## src/rtl/fifo_wr_arbiter.sv

```systemverilog
// Round-robin arbiter sharing one FIFO write port among NREQ valid/ready requesters.
// A grant is held until end-of-packet or MAX_BURST beats, then the pointer rotates.
module fifo_wr_arbiter #(
  parameter int NREQ      = 4,
  parameter int DSIZE     = 8,
  parameter int MAX_BURST = 4,
  parameter int GW        = 2
) (
  input  logic                  clka,
  input  logic                  rsta,
  input  logic [NREQ-1:0]       req_vld,
  input  logic [NREQ-1:0]       req_last,
  input  logic [NREQ*DSIZE-1:0] req_dat,
  output logic [NREQ-1:0]       req_rdy,
  output logic                  fifo_wreq,
  output logic [DSIZE-1:0]      fifo_wdata,
  input  logic                  fifo_full,
  output logic [GW-1:0]         gnt_id,
  output logic                  busy
);

  localparam int CW = $clog2(MAX_BURST);

  typedef enum logic {IDLE, GRANT} state_t;

  state_t          state_reg, state_next;
  logic [GW-1:0]   rr_ptr_reg, rr_ptr_next;
  logic [GW-1:0]   gnt_reg, gnt_next;
  logic [CW-1:0]   beat_cnt_reg, beat_cnt_next;
  logic [GW-1:0]   pick;
  logic [GW:0]     sum;
  logic            xfer;
  logic            release_now;
  logic [DSIZE-1:0] dat_arr [NREQ];

  generate
    for (genvar gi = 0; gi < NREQ; gi++) begin : g_slice
      assign dat_arr[gi] = req_dat[gi*DSIZE +: DSIZE];
    end
  endgenerate

  // Scan from the farthest offset down so the nearest valid index after rr_ptr wins.
  always_comb begin
    pick = rr_ptr_reg;
    sum  = '0;
    for (int k = NREQ-1; k >= 0; k--) begin
      sum = {1'b0, rr_ptr_reg} + (GW+1)'(k);
      if (sum >= (GW+1)'(NREQ)) sum = sum - (GW+1)'(NREQ);
      if (req_vld[sum[GW-1:0]]) pick = sum[GW-1:0];
    end
  end

  assign busy        = (state_reg == GRANT);
  assign xfer        = busy & req_vld[gnt_reg] & ~fifo_full;
  assign release_now = xfer & (req_last[gnt_reg] | (beat_cnt_reg == CW'(MAX_BURST-1)));
  assign fifo_wreq   = xfer;
  assign gnt_id      = gnt_reg;

  always_comb begin
    req_rdy = '0;
    if (xfer) req_rdy[gnt_reg] = 1'b1;
  end

  always_comb begin
    fifo_wdata = '0;
    if (busy) fifo_wdata = dat_arr[gnt_reg];
  end

  always_comb begin
    state_next    = state_reg;
    rr_ptr_next   = rr_ptr_reg;
    gnt_next      = gnt_reg;
    beat_cnt_next = beat_cnt_reg;
    case (state_reg)
      IDLE: begin
        if (|req_vld) begin
          gnt_next      = pick;
          beat_cnt_next = '0;
          state_next    = GRANT;
        end
      end
      GRANT: begin
        if (release_now) begin
          state_next    = IDLE;
          beat_cnt_next = '0;
          rr_ptr_next   = (gnt_reg == GW'(NREQ-1)) ? '0 : gnt_reg + GW'(1);
        end else if (xfer) begin
          beat_cnt_next = beat_cnt_reg + CW'(1);
        end
      end
      default: state_next = IDLE;
    endcase
  end

  always_ff @(posedge clka or posedge rsta) begin
    if (rsta) begin
      state_reg    <= IDLE;
      rr_ptr_reg   <= '0;
      gnt_reg      <= '0;
      beat_cnt_reg <= '0;
    end else begin
      state_reg    <= state_next;
      rr_ptr_reg   <= rr_ptr_next;
      gnt_reg      <= gnt_next;
      beat_cnt_reg <= beat_cnt_next;
    end
  end

endmodule

```

## config.mk

```make
export PLATFORM = asap7
export DESIGN_NAME = fifo_wr_arbiter
export DESIGN_NICKNAME = d
export VERILOG_FILES = /design/src/rtl/fifo_wr_arbiter.sv
export SDC_FILE = /design/constraint.sdc
export NUM_CORES = 1
export LEC_CHECK = 0
export BUFFER_PORTS_ARGS = -buffer_cell BUFx2_ASAP7_75t_R
export CORE_ASPECT_RATIO = 0.9
export CORE_MARGIN = 1
export CORE_UTILIZATION = 47
export CORNER = TC
export DETAILED_ROUTE_END_ITERATION = 16
export PLACE_DENSITY = 0.82
export SLEW_MARGIN = 40
export SYNTH_ARGS = -nofsm -noshare
export SYNTH_HDL_FRONTEND = slang
export SYNTH_SLANG_ARGS = --single-unit
```

## constraint.sdc

```tcl
# times in ps, capacitances in fF
create_clock -name clka -period 280 [get_ports clka]
set_input_delay 28 -clock clka [delete_from_list [all_inputs] [get_ports clka]]
set_output_delay 28 -clock clka [all_outputs]
set_load 5 [all_outputs]
```

==> results.md <==
Outcome:
- The run finished, with violations left.
- The checks that failed: negative setup slack.

Synthesis:
- The share of the Yosys chip area taken by registers is 18.7%.
- The post-synthesis instance area is 14.2 sq um.
- The average instance in the mapped netlist occupies 0.105 sq um.
- The number of different library cells used by synthesis comes to 25.
- By area the synthesized netlist is led by DFFASRHQNx1 (19%), AO21x1 (14%), AND2x2 (13%), OA211x2 (8.2%), AND3x1 (6.2%).
- In this run the biggest area consumer among cell types represents 18.7% of the synthesized area.
- For this run, the number of Yosys warnings is 1.
- After synthesis the netlist holds a flip-flop and latch count of 7.
- Of all cell types, the one taking the most synthesized area is DFFASRHQNx1.
- The cell count after synthesis came out at 135.

STA:
- For the pin with the worst max-slew slack, the measured transition is 74.9 ps.
- The hold violation total from the final report is 0.
- In the final timing run, aggregate negative setup slack is -116 ps.
- Setup repair after global routing could not meet its margin everywhere.
- The fraction of the cycle the final worst path needs is 106%.
- The total of endpoints with negative setup slack in the final report is 8.
- The least setup slack across all paths after layout is -16.7 ps.
- Across the routed clock network, the largest skew measured is 2.73 ps.
- The final count of pins violating max slew is 0.
- The normalized max-slew margin is 76.6%.
- For the finished layout, the period the worst path requires is 297 ps.
- The upper clock frequency limit is 3370 MHz.

Layout:
- Cells fill 77.0% of the core in the end.
- The total inserted antenna cells is 0.
- The layout overhead on the synthesized area is 51.1%.
- The sequential cells in the finished layout cover a total of 2.65 sq um.
- Cells with a size suffix above 1 make up 59.7% of the layout.
- The library cells used most frequently in the layout, excluding fill and tap cells, are BUFx2 (55), AO21x1 (22), AND2x2 (18), BUFx6f (13), INVx1 (12).
- Fill cells in the final layout number 159.
- The area of all placed cells without fillers is 21.4 sq um.
- The library cell used most frequently in the layout, excluding fill and tap cells, is BUFx2.
- The final net count is 250.
- The multi-input combinational cells in the finished layout cover a total of 10.1 sq um.

Setup path:
- Traced cell by cell, the critical path runs through BUFx6f -> BUFx6f -> AND2x2 -> AO21x1 -> OR2x2 -> OA211x2 -> BUFx6f.
- Data on the critical path is required at its endpoint by 252 ps.
- The source of the worst register-to-register timing path is gnt_id[0]$_DFFE_PP0P_.
- The worst-path cell with the longest stage delay is DFFASRHQNx1.
- The data arrival time of the critical path is 269 ps.
- In this design, the critical path's most frequently occurring cell is BUFx6f.
- The worst setup path is launched from a register.
- The worst setup path is captured at a primary output.
- In this design, the stage delay of the slowest critical-path cell is 61 ps.
- In this run the register-to-register setup slack is 12 ps.
- Counting cells, the worst reg-to-reg path comes to 8.
- In this run the critical register-to-register path is captured at beat_cnt_reg[0]$_DFFE_PP0P_.
- The critical-path maximum fanout is 6.
- The kind of critical path is register to primary output.

GRT:
- The remaining global-route overflow is 0.
- Entering global routing, the biggest net connects 18 pins.
- The number of global-route vias before repair is 1481.
- The first-pass GRT wire length is 643 um.
- The total global routing track utilization is 9.10%.

Route:
- After the first detailed-routing iteration, the DRC count stood at 16.
- The number of DRC violations after detailed routing is 0.
- Summing over every cut layer, the via total after detailed routing is 1531.
- In the detailed route, the total length drawn on M4 is 52 um.
- The first detailed-routing pass ran for 2 iterations.
- The M3 routed wirelength is 200 um.
- After detailed routing, the number of vias per cell comes to 6.33.
- Once detail routing completed, the nets flagged for antenna violations numbered 0.
- After detailed routing, the average wire length per cell comes to 1.73 um.
- The routed design has 418 um of wire.
- After detailed routing, the wire length on M2 is 135 um.
- The detailed router used layers up to and including M5.

Clock network:
- The number of clock buffers added by TritonCTS is 3.
- The number of clock sinks is 7.
- CTS built an H-tree with a depth of 1.
- The clock insertion delay at the later pin of the skew report is 39 ps.
- The CTS tree is built.
- The cell sitting at the root of the clock tree is a BUFx2.
- Counting along the longest clock path gives a buffer depth of 2.
- The clock-pin transition on the worst setup and hold timing paths is 18 ps.

Floorplan:
- From bottom edge to top edge, the die measures 7.21 um.
- The die covers 56.1 sq um.
- The floorplan has 18 rows.
- The top-level I/O count is 59.
- In this run the standard cell core region covers 27.8 sq um.
- The die is 7.79 um wide.
- The initial utilization of the core area, before any placement, comes to 50.9%.

Pwr:
- The peak supply drop is 16.7 mV.
- The total power per unit cell area is 26000 nW/um^2.
- Power comes to 0.557 mW.
- The leakage power of the design is 18.5 nW.

Placement:
- Port buffering added 58 buffers.
- The total half-perimeter wirelength after legalization and detailed placement is 317 um.
- The instance area at placement is 19.6 sq um.
- At the end of routability-driven placement, the weighted congestion stood at 0.507.

Job:
- Max-cap violations in this run came to 0.

Min path:
- The worst hold path class is input port to async pin.
[stage by stage]
| stage | setup WS, ps | hold slack (ps) | std cells |
|---|---|---|---|
| CTS | -12.4 | 14.6 | 241 |
| floorplan | 24.5 | 21.6 | 141 |
| finish | -16.7 | 15.2 | 242 |
| global route | -20.5 | 15.5 | 242 |
| detailed placement | 11.0 | 42.7 | 232 |
| global placement | 19.9 | 42.7 | 232 |
[synthesized netlist by cell type]
cell	n
OA211x2	10
AO32x1	1
BUFx2	7
OR3x1	3
NOR2x1	5
OA22x2	1
AOI211x1	2
OAI21x1	1
NAND2x1	3
AND4x1	4
DFFASRHQNx1	7
TIEHIx1	1
XNOR2x2	1
AND2x2	21
OR2x2	9
AOI22x1	1
OA21x2	4
OR4x1	4
BUFx6f	2
AND3x1	10
AOI21x1	1
INVx1	13
AO21x1	22
BUFx3	1
INVx4	1
[power breakdown]
part,internal [mW],total (mW),switching (mW)
Sequential,0.0501,0.0636,0.0135
Combinational,0.242,0.455,0.213
Clock,0.0258,0.0384,0.0126
Total,0.317,0.557,0.239
[cell families (layout without fill, tap and decap cells)]
group                     count (synthesis)  after routing  share of synthesized area, %
other                                     1              7                         0.309
and+or+nand+nor                          59             59                          37.2
xor gates and xnor gates                  1              1                          1.13
AOI/OAI and AO/OA                        43             43                          31.7
DFF                                       7              7                          18.7
buffers and inverters                    24             89                          10.9
[worst max-delay path by stage]
| stage | start | to | slack, ps |
|---|---|---|---|
| floorplan | gnt_id[0]$_DFFE_PP0P_ | fifo_wdata[0] | 24 |
| global placement | gnt_id[0]$_DFFE_PP0P_ | fifo_wdata[7] | 20 |
| detailed placement | gnt_id[0]$_DFFE_PP0P_ | fifo_wdata[4] | 11 |
| CTS | gnt_id[0]$_DFFE_PP0P_ | fifo_wdata[0] | -12 |
| global route | gnt_id[0]$_DFFE_PP0P_ | fifo_wdata[5] | -21 |
| finish | gnt_id[0]$_DFFE_PP0P_ | fifo_wdata[1] | -17 |
[metal layers]
layer	GRT usage, %	vias to the layer above
M1	-	602
M2	18.6	765
M3	18.9	126
M4	3.48	38
M5	3.48	0
M6	0	0
M7	0	-
[critical path: cells and delay by family (launching register included)]
kind	cells	cell delay, ps
buffers and inverters	3	67
DFF	1	61
AOI/OAI and AO/OA	2	59
and+or+nand+nor	2	42
[layout make-up]
cell class              instances  area share, %
well taps                      36           4.90
flip-flops and latches          7           12.4
multi-input cells             103           47.2
repair buffers                 71           29.0
tie cells                       7           1.43
inverters                      14           3.13
clock buffers                   4           1.97
[repair_timing]
action | 4_1_cts | 5_1_grt
cloned | 2 | 1
pin swaps | 3 | 8
setup buffers | 2 | 0
setup endpoints to repair | 9 | 9
resized for setup | 28 | 6
endpoints found under the hold margin | 5 | 0
hold buffers | 1 | 0
No activity file was read; power rests on OpenSTA's default activity.
